File: config.mk
export PLATFORM = ihp-sg13g2
export DESIGN_NAME = regfile_access_master
export DESIGN_NICKNAME = d
export VERILOG_FILES = /design/src/rtl/regfile_access_master.sv
export SDC_FILE = /design/constraint.sdc
export NUM_CORES = 1
export LEC_CHECK = 0
export BUFFER_PORTS_ARGS = -buffer_cell sg13g2_buf_2
export CORE_UTILIZATION = 43
export DETAILED_ROUTE_END_ITERATION = 16
export GPL_TIMING_DRIVEN = 0
export PLACE_DENSITY_LB_ADDON = 0.3
export SETUP_SLACK_MARGIN = 0.3
export SKIP_CTS_REPAIR_TIMING = 1
export SLEW_MARGIN = 20
export SYNTH_ARGS = -nofsm -noshare
export SYNTH_HDL_FRONTEND = slang
export SYNTH_SLANG_ARGS = --single-unit
File: constraint.sdc
create_clock -name clk -period 2.3 [get_ports clk]
set_clock_uncertainty 0.1 [all_clocks]
set_input_delay 0.46 -clock clk [delete_from_list [all_inputs] [get_ports clk]]
set_output_delay 0.46 -clock clk [all_outputs]
set_load 0.005 [all_outputs]
File: src/rtl/regfile_access_master.sv
// regfile_access_master
// ---------------------
// Initiator-side controller for the 32x32 register file. Accepts one request
// at a time from the multi-cycle control unit (READ, WRITE, CLEAR, NOP) and
// turns it into register file port activity. Read results are returned on a
// separate valid/ready response channel. Every output is registered.
//
// Optional feature: define REGFILE_WRITE_VERIFY_EN to add a read-back check
// after each WRITE (extra VERIFY state and a sticky wr_err output).
//
// Ports:
//   clk, rst_n                     clock (posedge), async active-low reset
//   req_valid/req_ready            request handshake
//   req_op                         00 READ, 01 WRITE, 10 CLEAR, 11 NOP
//   req_rs1/req_rs2/req_rd         read / write addresses
//   req_wdata                      write data
//   rsp_valid/rsp_ready            read response handshake
//   rsp_data1/rsp_data2            data read from rs1 / rs2
//   done                           one-cycle pulse on WRITE/CLEAR/NOP completion
//   wr_err                         sticky write-verify error (feature only)
//   rf_read_reg1/2, rf_write_reg,
//   rf_write_data, rf_write_enable register file controls
//   rf_read_data1/2                combinational read data from register file
module regfile_access_master #(
    parameter int ADDR_W   = 5,
    parameter int DATA_W   = 32,
    parameter int NUM_REGS = 32
) (
    input  logic              clk,
    input  logic              rst_n,
    input  logic              req_valid,
    output logic              req_ready,
    input  logic [1:0]        req_op,
    input  logic [ADDR_W-1:0] req_rs1,
    input  logic [ADDR_W-1:0] req_rs2,
    input  logic [ADDR_W-1:0] req_rd,
    input  logic [DATA_W-1:0] req_wdata,
    output logic              rsp_valid,
    input  logic              rsp_ready,
    output logic [DATA_W-1:0] rsp_data1,
    output logic [DATA_W-1:0] rsp_data2,
    output logic              done,
`ifdef REGFILE_WRITE_VERIFY_EN
    output logic              wr_err,
`endif
    output logic [ADDR_W-1:0] rf_read_reg1,
    output logic [ADDR_W-1:0] rf_read_reg2,
    output logic [ADDR_W-1:0] rf_write_reg,
    output logic [DATA_W-1:0] rf_write_data,
    output logic              rf_write_enable,
    input  logic [DATA_W-1:0] rf_read_data1,
    input  logic [DATA_W-1:0] rf_read_data2
);

    localparam logic [1:0]        OP_READ  = 2'b00;
    localparam logic [1:0]        OP_WRITE = 2'b01;
    localparam logic [1:0]        OP_CLEAR = 2'b10;
    localparam logic [ADDR_W-1:0] ADDR_ONE = ADDR_W'(1);
    localparam logic [ADDR_W-1:0] LAST_REG = ADDR_W'(NUM_REGS - 1);

    typedef enum logic [2:0] {
        ST_IDLE   = 3'd0,
        ST_READ   = 3'd1,
        ST_RSP    = 3'd2,
        ST_WRITE  = 3'd3,
        ST_CLEAR  = 3'd4
`ifdef REGFILE_WRITE_VERIFY_EN
        ,
        ST_VERIFY = 3'd5
`endif
    } state_t;

    state_t              state_r;
    state_t              state_s;
    logic                req_ready_s;
    logic                rsp_valid_s;
    logic [DATA_W-1:0]   rsp_data1_s;
    logic [DATA_W-1:0]   rsp_data2_s;
    logic                done_s;
    logic [ADDR_W-1:0]   rf_read_reg1_s;
    logic [ADDR_W-1:0]   rf_read_reg2_s;
    logic [ADDR_W-1:0]   rf_write_reg_s;
    logic [DATA_W-1:0]   rf_write_data_s;
    logic                rf_write_enable_s;
`ifdef REGFILE_WRITE_VERIFY_EN
    logic                wr_err_s;
`endif

    // Next-state and next-output logic. Outputs are computed for the state
    // being entered so that the registered outputs line up with that state.
    always_comb begin
        state_s           = state_r;
        rsp_valid_s       = rsp_valid;
        rsp_data1_s       = rsp_data1;
        rsp_data2_s       = rsp_data2;
        done_s            = 1'b0;
        rf_read_reg1_s    = rf_read_reg1;
        rf_read_reg2_s    = rf_read_reg2;
        rf_write_reg_s    = rf_write_reg;
        rf_write_data_s   = rf_write_data;
        rf_write_enable_s = 1'b0;
`ifdef REGFILE_WRITE_VERIFY_EN
        wr_err_s          = wr_err;
`endif
        case (state_r)
            ST_IDLE: begin
                if (req_valid && req_ready) begin
                    case (req_op)
                        OP_READ: begin
                            state_s        = ST_READ;
                            rf_read_reg1_s = req_rs1;
                            rf_read_reg2_s = req_rs2;
                        end
                        OP_WRITE: begin
                            state_s           = ST_WRITE;
                            rf_write_enable_s = 1'b1;
                            rf_write_reg_s    = req_rd;
                            rf_write_data_s   = req_wdata;
`ifdef REGFILE_WRITE_VERIFY_EN
                            done_s            = 1'b0;
`else
                            done_s            = 1'b1;
`endif
                        end
                        OP_CLEAR: begin
                            state_s           = ST_CLEAR;
                            rf_write_enable_s = 1'b1;
                            rf_write_reg_s    = {ADDR_W{1'b0}};
                            rf_write_data_s   = {DATA_W{1'b0}};
                            done_s            = (LAST_REG == {ADDR_W{1'b0}});
                        end
                        default: begin
                            // Reserved op: complete immediately, no RF activity.
                            state_s = ST_IDLE;
                            done_s  = 1'b1;
                        end
                    endcase
                end else begin
                    state_s = ST_IDLE;
                end
            end
            ST_READ: begin
                // rf_read_reg1/2 have been stable all cycle; capture the data.
                state_s     = ST_RSP;
                rsp_valid_s = 1'b1;
                rsp_data1_s = rf_read_data1;
                rsp_data2_s = rf_read_data2;
            end
            ST_RSP: begin
                if (rsp_ready) begin
                    state_s     = ST_IDLE;
                    rsp_valid_s = 1'b0;
                end else begin
                    state_s     = ST_RSP;
                end
            end
            ST_WRITE: begin
`ifdef REGFILE_WRITE_VERIFY_EN
                // Point read port 1 at the just-written register for read-back.
                state_s        = ST_VERIFY;
                rf_read_reg1_s = rf_write_reg;
                done_s         = 1'b1;
`else
                state_s        = ST_IDLE;
`endif
            end
`ifdef REGFILE_WRITE_VERIFY_EN
            ST_VERIFY: begin
                state_s = ST_IDLE;
                if (rf_read_data1 != rf_write_data) begin
                    wr_err_s = 1'b1;
                end else begin
                    wr_err_s = wr_err;
                end
            end
`endif
            ST_CLEAR: begin
                if (rf_write_reg == LAST_REG) begin
                    state_s = ST_IDLE;
                end else begin
                    state_s           = ST_CLEAR;
                    rf_write_enable_s = 1'b1;
                    rf_write_reg_s    = rf_write_reg + ADDR_ONE;
                    done_s            = ((rf_write_reg + ADDR_ONE) == LAST_REG);
                end
            end
            default: begin
                state_s = ST_IDLE;
            end
        endcase
        req_ready_s = (state_s == ST_IDLE);
    end

    // State and output registers; reset clears everything asynchronously.
    always_ff @(posedge clk or negedge rst_n) begin
        if (!rst_n) begin
            state_r         <= ST_IDLE;
            req_ready       <= 1'b0;
            rsp_valid       <= 1'b0;
            rsp_data1       <= {DATA_W{1'b0}};
            rsp_data2       <= {DATA_W{1'b0}};
            done            <= 1'b0;
            rf_read_reg1    <= {ADDR_W{1'b0}};
            rf_read_reg2    <= {ADDR_W{1'b0}};
            rf_write_reg    <= {ADDR_W{1'b0}};
            rf_write_data   <= {DATA_W{1'b0}};
            rf_write_enable <= 1'b0;
`ifdef REGFILE_WRITE_VERIFY_EN
            wr_err          <= 1'b0;
`endif
        end else begin
            state_r         <= state_s;
            req_ready       <= req_ready_s;
            rsp_valid       <= rsp_valid_s;
            rsp_data1       <= rsp_data1_s;
            rsp_data2       <= rsp_data2_s;
            done            <= done_s;
            rf_read_reg1    <= rf_read_reg1_s;
            rf_read_reg2    <= rf_read_reg2_s;
            rf_write_reg    <= rf_write_reg_s;
            rf_write_data   <= rf_write_data_s;
            rf_write_enable <= rf_write_enable_s;
`ifdef REGFILE_WRITE_VERIFY_EN
            wr_err          <= wr_err_s;
`endif
        end
    end

endmodule
==> metrics.md, run 1 <==
| Metric | Value |
|---|---|
| Clk pin slew, worst setup/hold paths | `about 0.020 ns` |
| Detailed Route WL | `20520 um` |
| Number of synthesized register bits | `118` |
| Arrival @ worst endpoint | `around 1.7 ns` |
| Antenna diodes | `0` |
| Outcome | `finished with violations` |
| Proportion of layout cells with a drive suffix above 1 | `0.4537` |
| Relative slew slack | `0.8965` |
| Peak supply drop | `between 5 and 6 mV` |
| First-pass GRT wire length | `roughly 30000 um` |
| Initial antenna violation count | `0` |
| ANT nets after route | `0` |
| Synth warn | `1` |
| 1st-iter DRT viols | `173` |
| Top flop regs | `rf_write_data x32, rsp_data1 x32, rsp_data2 x32` |
| Critical Path RT | `about 2.4 ns` |
| Final nets | `roughly 770` |
| Setup TNS | `0 ns` |
| Max-fanout violation count | `1` |
| Top-area cell type share of the netlist area | `0.6856` |
| # Taps | `0` |
| Worst Setup End Kind | `flip-flop` |
| Synth area leaders | `dfrbpq_1 (69%), mux2_1 (16%), a22oi_1 (4.4%)` |
| Post-Syn Area | `8433 um2` |
| Synthesized instance count | `333` |
| Count of final hold-check violations | `0` |
| Initial Utilization | `0.4437` |
| Core ar. | `around 19000 um2` |
| Max-slew violations | `0` |
| Routed len/inst | `31.14 um` |
| DR vias/cell | `~5.6` |
| Crit Path Class | `reg2reg` |
| Via count of the routed design | `approximately 3.7k` |
| Slew @ Worst Pin | `between 0.2 and 0.3 ns` |
| Vias in the first global route | `about 4.0k` |
| Drt pass-1 iters | `4` |
| Gr usage total | `0.08937` |
| RSZ-0062 raised after global routing | `no` |
| PD cells | `around 750 nW/um2` |
| CTS tree | `done` |
| Mapped Nets | `450` |
| GR Overflow Total | `0` |
| Worst slack at placement | `approximately 0.53 ns` |
| Die Area | `around 30000 um2` |
| H-tree levels | `5` |
| Fillers | `about 900` |
| Final critical-path share of the clock period | `0.6681` |
| Remaining DRCs | `0` |
| Io pins | `approximately 230` |
| # setup viols final | `0` |
| Min Clock Period, post-route | `1.537 ns` |
| Number of maximum-capacitance violations | `0` |
| Pin count of the biggest net entering global routing | `17` |
| Crit Path Max Fanout | `8` |
| Final Power | `9204 uW` |
| Number of distinct library cells after synthesis | `24` |
| Min-Delay Path Class | `in2reg` |
| Skew-Pair Late Insertion Delay | `between 0.3 and 0.4 ns` |
| Row cnt | `36` |
| Final setup margin | `about 0.76 ns` |
| Leak | `0.5308 uW` |
| Yosys top cell by area | `dfrbpq_1` |
| IO Port Bufs | `roughly 230` |
| Seq/Total Area, Yosys | `0.6856` |
| Mean Syn Cell Area | `25.33 um2` |
| Placer's final routability congestion estimate | `roughly 0.57` |
| FMAX | `650.8 MHz` |
| Post-DP HPWL | `between 15000 and 20000 um` |
| R2R Setup Slk | `between 0.7 and 0.8 ns` |
| Clk root buf | `buf_8` |
| Chip width | `175.0 um` |
| Setup crit start kind | `flip-flop` |
| Area grow syn2layout | `46.43%` |
| Failing checks | `fanout limit` |
| Hold_ws | `0.1825 ns` |
| Clock Sink Count | `118` |
| Clk buf depth | `3` |
| CTS Buf Count | `49` |
| Die H | `175.0 um` |
[area by class of cell]
| class | instances | area [um2] | share of cell area |
|---|---|---|---|
| clock buffers | 49 | 1504 | 0.1218 |
| repair buffers | 267 | 2357 | 0.1909 |
| flip-flops and latches | 118 | 5781 | 0.4681 |
| multi-input cells | 161 | 2219 | 0.1797 |
| inverters | 37 | 201.4 | 0.01631 |
| plain buffers | 17 | 232.2 | 0.01881 |
| clock inverters | 10 | 54.43 | 0.004408 |
[critical path, stage by stage (launching register included)]
cell and delay, ns:
dfrbpq_1 0.18, inv_1 0.07, nand2_1 0.08, nor2_1 0.06
buf_2 0.11, buf_1 0.22, buf_2 0.16, buf_1 0.22
mux2_1 0.21
[stage by stage]
step / std cells / cell area [um2] / utilization
after floorplan: 333 / 8433 / -
after global placement: 564 / 10530 / 0.5539
after detailed placement: 600 / 10790 / 0.5677
after CTS: 659 / 12350 / 0.6497
after global routing: 659 / 12350 / 0.6497
final: 659 / 12350 / 0.6497
[kinds of logic after synthesis]
group / Yosys count / share of synthesized area
buf+inv: 54 / 0.05143
simple gates: 31 / 0.03378
compound gates: 54 / 0.06612
flops: 118 / 0.6856
mux: 75 / 0.1614
xor+xnor: 1 / 0.001721
[cells in the final DEF, fill, tap and decap left out]
| master | instances |
|---|---|
| buf_2 | 242 |
| dfrbpq_1 | 118 |
| mux2_1 | 75 |
| inv_1 | 47 |
| buf_8 | 38 |
| buf_1 | 36 |
| a22oi_1 | 34 |
| buf_16 | 16 |
| a21oi_1 | 10 |
| o21ai_1 | 8 |
| nand2_1 | 6 |
| nor2_1 | 5 |
| or2_1 | 3 |
| nand2b_1 | 3 |
| nand3_1 | 3 |
| nand3b_1 | 2 |
| nor3_1 | 2 |
| and2_1 | 2 |
| a21o_1 | 2 |
| nor2b_1 | 1 |
| nor3_2 | 1 |
| xnor2_1 | 1 |
| or3_1 | 1 |
| buf_4 | 1 |
| nor4_1 | 1 |
| nor2b_2 | 1 |
[power by group]
group	switching, uW	internal (uW)	total (uW)
combinational	749	1100	1850
clock	798	2070	2870
sequential	340	4150	4490
[cells in the mapped netlist (all sizes together)]
cell	count
mux2	75
or2	3
a22oi	34
nor2	5
nor3	3
inv	37
nor2b	2
nand3b	2
buf	17
a21o	2
a21oi	10
nand2b	3
nand3	3
xnor2	1
dfrbpq	118
nand2	6
or3	1
nor4	1
o21ai	8
and2	2
[path summary, 6_finish.rpt]
path,from,end,cells after the start
min in group asynchronous,rst_n,rf_write_data[27],3
max in group asynchronous,rst_n,rsp_data1[3],4
max,state_r[2],rsp_data1[15],8
min,req_op[1],state_r[0],2
min reg2reg,rf_write_data[24],rf_write_data[24],2
max reg2reg,state_r[2],rsp_data1[15],8
[metal layers]
metal,GRT usage,routed length (um),vias up
Metal5,0,0,-
Metal3,0.1247,7999,57
Metal4,0.001327,466,0
Metal1,-,-,1897
Metal2,0.2458,12050,1735
No activity file was read; power rests on OpenSTA's default activity.
==> run 2: changes to the inputs <==
==> constraint.sdc (replaced) <==
create_clock -name clk -period 1.2 [get_ports clk]
set_clock_uncertainty 0.1 [all_clocks]
set_input_delay 0.24 -clock clk [delete_from_list [all_inputs] [get_ports clk]]
set_output_delay 0.24 -clock clk [all_outputs]
set_load 0.005 [all_outputs]
==> metrics.md, run 2 (same netlist as run 1, synthesis figures left out) <==
| Metric | Value |
|---|---|
| Outcome | `finished with violations (unchanged)` |
| Io pins | `232 (unchanged)` |
| Fillers | `498 (was 898)` |
| Leak | `0.4135 uW (was 0.5308 uW)` |
| Arrival @ worst endpoint | `1.41 ns (was 1.68 ns)` |
| Number of maximum-capacitance violations | `0 (unchanged)` |
| Count of final hold-check violations | `3 (was 0)` |
| Hold_ws | `-0.04602 ns (was 0.1825 ns)` |
| Crit Path Class | `reg2reg (unchanged)` |
| Die H | `175.0 um (unchanged)` |
| Final nets | `975 (was 768)` |
| # Taps | `0 (unchanged)` |
| Worst Setup End Kind | `flip-flop (unchanged)` |
| Vias in the first global route | `3921 (was 3986)` |
| Placer's final routability congestion estimate | `0.5865 (was 0.5710)` |
| Peak supply drop | `29.90 mV (was 5.725 mV)` |
| Core Util, Final | `0.8501 (was 0.6497)` |
| Min-Delay Path Class | `in2reg (unchanged)` |
| Skew-Pair Late Insertion Delay | `0.36 ns (about the same)` |
| Final critical-path share of the clock period | `1.055 (was 0.6681)` |
| IO Port Bufs | `231 (unchanged)` |
| Row cnt | `36 (unchanged)` |
| Clk root buf | `buf_8 (unchanged)` |
| GRT busiest layer | `Metal2 (unchanged)` |
| Die Area | `30640 um2 (unchanged)` |
| FMAX | `790.0 MHz (was 650.8 MHz)` |
| Initial antenna violation count | `0 (unchanged)` |
| ANT nets after route | `0 (unchanged)` |
| DR vias/cell | `5.604 (was 5.598)` |
| Commonest cells after routing, fill and taps aside | `buf_2 (219), buf_1 (109), dlygate4sd3_1 (105) (was buf_2 (242), dfrbpq_1 (118), mux2_1 (75))` |
| # setup viols final | `46 (was 0)` |
| CTS Buf Count | `49 (unchanged)` |
| Core ar. | `19010 um2 (unchanged)` |
| Metal3 Usage GRT | `0.1481 (was 0.1247)` |
| Initial Utilization | `0.4437 (unchanged)` |
| Failing checks | `hold timing, fanout limit, setup timing (was fanout limit)` |
| Antenna diodes | `0 (unchanged)` |
| Footprint of the multi-input gates | `2250 um2 (was 2219 um2)` |
| Proportion of layout cells with a drive suffix above 1 | `0.4706 (was 0.4537)` |
| Top flop regs | `rf_write_data x32, rsp_data1 x32, rsp_data2 x32 (unchanged)` |
| CTS tree | `done (unchanged)` |
| Detailed Route WL | `29940 um (was 20520 um)` |
| Pin count of the biggest net entering global routing | `17 (unchanged)` |
| Register area | `5910 um2 (was 5781 um2)` |
| Clock Sink Count | `118 (unchanged)` |
| RSZ-0062 raised after global routing | `yes (was no)` |
| Clk buf depth | `3 (unchanged)` |
| Remaining DRCs | `0 (unchanged)` |
| Placed cell count | `599 (was 600)` |
| Chip width | `175.0 um (unchanged)` |
| Final setup margin | `-0.06580 ns (was 0.7633 ns)` |
| Min Clock Period, post-route | `1.266 ns (was 1.537 ns)` |
| PD cells | `1268 nW/um2 (was 745.3 nW/um2)` |
| Relative slew slack | `0.8925 (was 0.8965)` |
| Worst slack at placement | `-0.4515 ns (was 0.5313 ns)` |
| Slew @ Worst Pin | `0.2696 ns (was 0.2595 ns)` |
| Metal2 Use GR | `0.2250 (was 0.2458)` |
| Max-fanout violation count | `1 (unchanged)` |
| Area grow syn2layout | `91.61% (was 46.43%)` |
| Crit Path Max Fanout | `8 (unchanged)` |
| Critical Path RT | `1.34 ns (was 2.44 ns)` |
| Max-slew violations | `0 (unchanged)` |
| First-pass GRT wire length | `30500 um (was 30380 um)` |
| Gr usage total | `0.09120 (was 0.08937)` |
| GRT Metal4 Usage | `0 (was 0.001327)` |
| Routed len/inst | `34.53 um (was 31.14 um)` |
| Via count of the routed design | `4859 (was 3689)` |
| Clk pin slew, worst setup/hold paths | `0.03 ns (was 0.02 ns)` |
| H-tree levels | `5 (unchanged)` |
| Setup crit start kind | `flip-flop (unchanged)` |
| GR Overflow Total | `0 (unchanged)` |
| Most common cell after layout, fill and taps aside | `buf_2 (unchanged)` |
| 1st-iter DRT viols | `334 (was 173)` |
| Drt pass-1 iters | `4 (unchanged)` |
| Post-DP HPWL | `16210 um (was 16090 um)` |
| Final Non-Filler Cells | `867 (was 659)` |
## run 2: cell types whose count changed in the layout (fill, tap and decap cells not counted), moves of 17 or more
cell,delta
dfrbpq_1,-71
dfrbpq_2,+71
buf_16,+17
buf_2,-23
buf_8,+35
buf_1,+73
dlygate4sd3_1,+105
## run 2: routing by layer
layer / wire, um / part of all wire / vias up
Metal1: - / - / 2322
Metal2: 16490 / 0.55 / 2389
Metal3: 12190 / 0.41 / 148
Metal4: 1259 / 0.042 / 0
Metal5: 0 / 0 / -
## run 2: worst paths after layout
check | start | to | slack, ns | cells after the start
hold reg to reg | rf_write_data[28] | rf_write_data[28] | 0.20 | 2
hold / removal | req_op[1] | state_r[0] | -0.05 | 2
setup reg to reg | state_r[1] | rf_write_reg[0] | -0.07 | 9
setup / recovery | state_r[1] | rf_write_reg[0] | -0.07 | 9
min in group asynchronous | rst_n | rf_write_data[1] | 0.10 | 2
max in group asynchronous | rst_n | rsp_data1[10] | 0.30 | 4
## run 2: worst max-delay path: stages (launching register included)
cell and delay, ns:
dfrbpq_2 0.18, nand3b_1 0.12, buf_1 0.09, or3_1 0.13
buf_4 0.09, buf_16 0.08, o21ai_1 0.04, buf_2 0.13
o21ai_1 0.07, mux2_1 0.12
## run 2: metrics by stage
step	hold slack (ns)	instance area, um2	TNS (ns)	total power [uW]
final	-0.04602	16160	-1.133	20490
after global routing	-0.06772	16160	-5.197	21180
after CTS	-0.05311	12480	-35.25	17900
after detailed placement	0.1919	10910	-38.41	12310
after global placement	0.1874	10660	-92.15	12150
after floorplan	0.1850	8564	0	10160
## run 2: cell type report
| type | instances | share of cell area |
|---|---|---|
| Inverter | 37 | 0.01269 |
| Multi-Input combinational cell | 161 | 0.1392 |
| Sequential cell | 118 | 0.3657 |
| Clock inverter | 10 | 0.003369 |
| Timing Repair Buffer | 474 | 0.3573 |
| Buffer | 17 | 0.02818 |
| Clock buffer | 50 | 0.09353 |
## run 2: report_power, final
part / internal [uW] / switching, uW / total, uW
sequential: 8170 / 815 / 8990
combinational: 3650 / 2200 / 5860
clock: 3980 / 1670 / 5650
==> run 3: changes to the inputs <==
==> constraint.sdc (replaced) <==
create_clock -name clk -period 1 [get_ports clk]
set_clock_uncertainty 0.1 [all_clocks]
set_input_delay 0.2 -clock clk [delete_from_list [all_inputs] [get_ports clk]]
set_output_delay 0.2 -clock clk [all_outputs]
set_load 0.005 [all_outputs]
==> metrics.md, run 3 (same netlist as run 1, synthesis figures left out) <==
| Metric | Value |
|---|---|
| Outcome | `finished with violations (unchanged)` |
| Failing checks | `hold timing, fanout limit, setup timing (unchanged)` |
| Post-DP Area | `10880 um2 (was 10910 um2)` |
| Core Util, Final | `0.8529 (was 0.8501)` |
| Chip width | `175.0 um (unchanged)` |
| Crit Path Class | `reg2reg (unchanged)` |
| CTS Buf Count | `49 (unchanged)` |
| Arrival @ worst endpoint | `1.52 ns (was 1.41 ns)` |
| Initial Utilization | `0.4437 (unchanged)` |
| Critical Path Stages | `8 (was 9)` |
| WL Metal2 | `17370 um (was 16490 um)` |
| DR WL Metal3 | `10580 um (was 12190 um)` |
| Final Non-Filler Cells | `878 (was 867)` |
| Critical-path top delay cell | `or3_1 (was dfrbpq_2)` |
| Final setup margin | `-0.3837 ns (was -0.06580 ns)` |
| Final critical-path share of the clock period | `1.384 (was 1.055)` |
| DR WL Metal4 | `1314 um (was 1259 um)` |
| Vias in the first global route | `4048 (was 3921)` |
| Placer's final routability congestion estimate | `0.5713 (was 0.5865)` |
| Relative slew slack | `0.8950 (was 0.8925)` |
| H-tree levels | `5 (unchanged)` |
| Row cnt | `36 (unchanged)` |
| Proportion of layout cells with a drive suffix above 1 | `0.4704 (was 0.4706)` |
| Routed len/inst | `33.33 um (was 34.53 um)` |
| Clk pin slew, worst setup/hold paths | `0.02 ns (was 0.03 ns)` |
| Min-Delay Path Class | `in2reg (unchanged)` |
| IO Port Bufs | `231 (unchanged)` |
| Area grow syn2layout | `92.23% (was 91.61%)` |
| Remaining DRCs | `0 (unchanged)` |
| # setup viols final | `116 (was 46)` |
| Clk root buf | `buf_8 (unchanged)` |
| Detailed Route WL | `29260 um (was 29940 um)` |
| Worst Setup End Kind | `flip-flop (unchanged)` |
| Setup crit start kind | `flip-flop (unchanged)` |
| Number of maximum-capacitance violations | `0 (unchanged)` |
| FMAX | `722.7 MHz (was 790.0 MHz)` |
| Pin count of the biggest net entering global routing | `17 (unchanged)` |
| Via count of the routed design | `4865 (was 4859)` |
| Leak | `0.4006 uW (was 0.4135 uW)` |
| Die Area | `30640 um2 (unchanged)` |
| Count of final hold-check violations | `2 (was 3)` |
| CTS tree | `done (unchanged)` |
| First-pass GRT wire length | `30100 um (was 30500 um)` |
| Most common cell after layout, fill and taps aside | `buf_2 (unchanged)` |
| PD cells | `1500 nW/um2 (was 1268 nW/um2)` |
| Min Clock Period, post-route | `1.384 ns (was 1.266 ns)` |
| Crit path max-delay family | `simple AND/OR/NAND/NOR gates (was buffers and inverters)` |
| Peak supply drop | `13.20 mV (was 29.90 mV)` |
| RSZ-0062 raised after global routing | `yes (unchanged)` |
| CP bufs+invs | `3 (was 4)` |
| 1st-iter DRT viols | `286 (was 334)` |
| # Taps | `0 (unchanged)` |
| Hold path cells | `3 (was 2)` |
| Worst reg2reg path depth | `8 (was 9)` |
| Die H | `175.0 um (unchanged)` |
| Design area | `16210 um2 (was 16160 um2)` |
| Commonest cells after routing, fill and taps aside | `buf_2 (233), dlygate4sd3_1 (109), buf_1 (108) (was buf_2 (219), buf_1 (109), dlygate4sd3_1 (105))` |
| Antenna diodes | `0 (unchanged)` |
| Crit-path cells | `nand3b_1 > or3_1 > buf_8 > buf_16 > o21ai_1 > buf_2 > o21ai_1 > mux2_1 (was nand3b_1 > buf_1 > or3_1 > buf_4 > buf_16 > o21ai_1 > buf_2 > o21ai_1 > mux2_1)` |
| Clk buf depth | `3 (unchanged)` |
| Drt pass-1 iters | `4 (unchanged)` |
| Max-fanout violation count | `1 (unchanged)` |
| Initial antenna violation count | `0 (unchanged)` |
| GR Overflow Total | `0 (unchanged)` |
| DR vias/cell | `5.541 (was 5.604)` |
| CP dominant cell by count | `o21ai_1 (unchanged)` |
| Slew @ Worst Pin | `0.2634 ns (was 0.2696 ns)` |
| Top flop regs | `rf_write_data x32, rsp_data1 x32, rsp_data2 x32 (unchanged)` |
| Crit Path Max Fanout | `8 (unchanged)` |
| Core ar. | `19010 um2 (unchanged)` |
| Post-DP HPWL | `16250 um (was 16210 um)` |
| Io pins | `232 (unchanged)` |
| Peak per-stage delay on the critical path | `0.22 ns (was 0.18 ns)` |
| Critical Path RT | `1.14 ns (was 1.34 ns)` |
| Gr usage total | `0.08898 (was 0.09120)` |
| Placed cell count | `600 (was 599)` |
| Final nets | `987 (was 975)` |
| Max-slew violations | `0 (unchanged)` |
| Hold_ws | `-0.02320 ns (was -0.04602 ns)` |
| Skew-Pair Late Insertion Delay | `0.36 ns (about the same)` |
| ANT nets after route | `0 (unchanged)` |
| Clock Sink Count | `118 (unchanged)` |
## run 3: final timing paths
check	from	end	slack [ns]
setup / recovery	state_r[1]	rf_write_reg[0]	-0.38
min in group asynchronous	rst_n	rsp_data2[8]	0.04
setup reg to reg	state_r[1]	rf_write_reg[0]	-0.38
hold reg to reg	rf_write_data[6]	rf_write_data[6]	0.20
max in group asynchronous	rst_n	rf_read_reg1[2]	0.30
hold / removal	req_op[1]	state_r[0]	-0.02
## run 3: layout make-up
| type | instances | area, um2 |
|---|---|---|
| Fill cell | 538 | 2796 |
| Clock inverter | 10 | 54.43 |
| Multi-Input combinational cell | 161 | 2284 |
| Sequential cell | 118 | 5895 |
| Buffer | 17 | 493.5 |
| Timing Repair Buffer | 486 | 5777 |
| Inverter | 37 | 203.2 |
| Clock buffer | 49 | 1504 |
## run 3: tightest hold or removal path: stages
cell	delay (ns)
buf_2	0.08
nor3_2	0.05
buf_1	0.06
## run 3: per-stage QoR
stage               total power [uW]  setup TNS [ns]  setup slack (ns)
CTS                            21390          -55.53           -0.6517
global route                   25200          -32.44           -0.4426
detailed placement             14740          -71.77           -0.6539
finish                         24320          -26.58           -0.3837
global placement               14550         -123.37           -0.9614
floorplan                      12150          -2.956           -0.1092
## run 3: where the power goes
part | internal (uW) | switching [uW] | total (uW)
registers | 9780 | 913 | 10700
clock network | 4760 | 1980 | 6750
logic | 4270 | 2610 | 6880
## run 3: metal layers
metal | track usage | share of wire | vias up
Metal5 | 0 | 0 | -
Metal4 | 0 | 0.045 | 0
Metal3 | 0.1380 | 0.36 | 165
Metal2 | 0.2279 | 0.59 | 2361
Metal1 | - | - | 2339
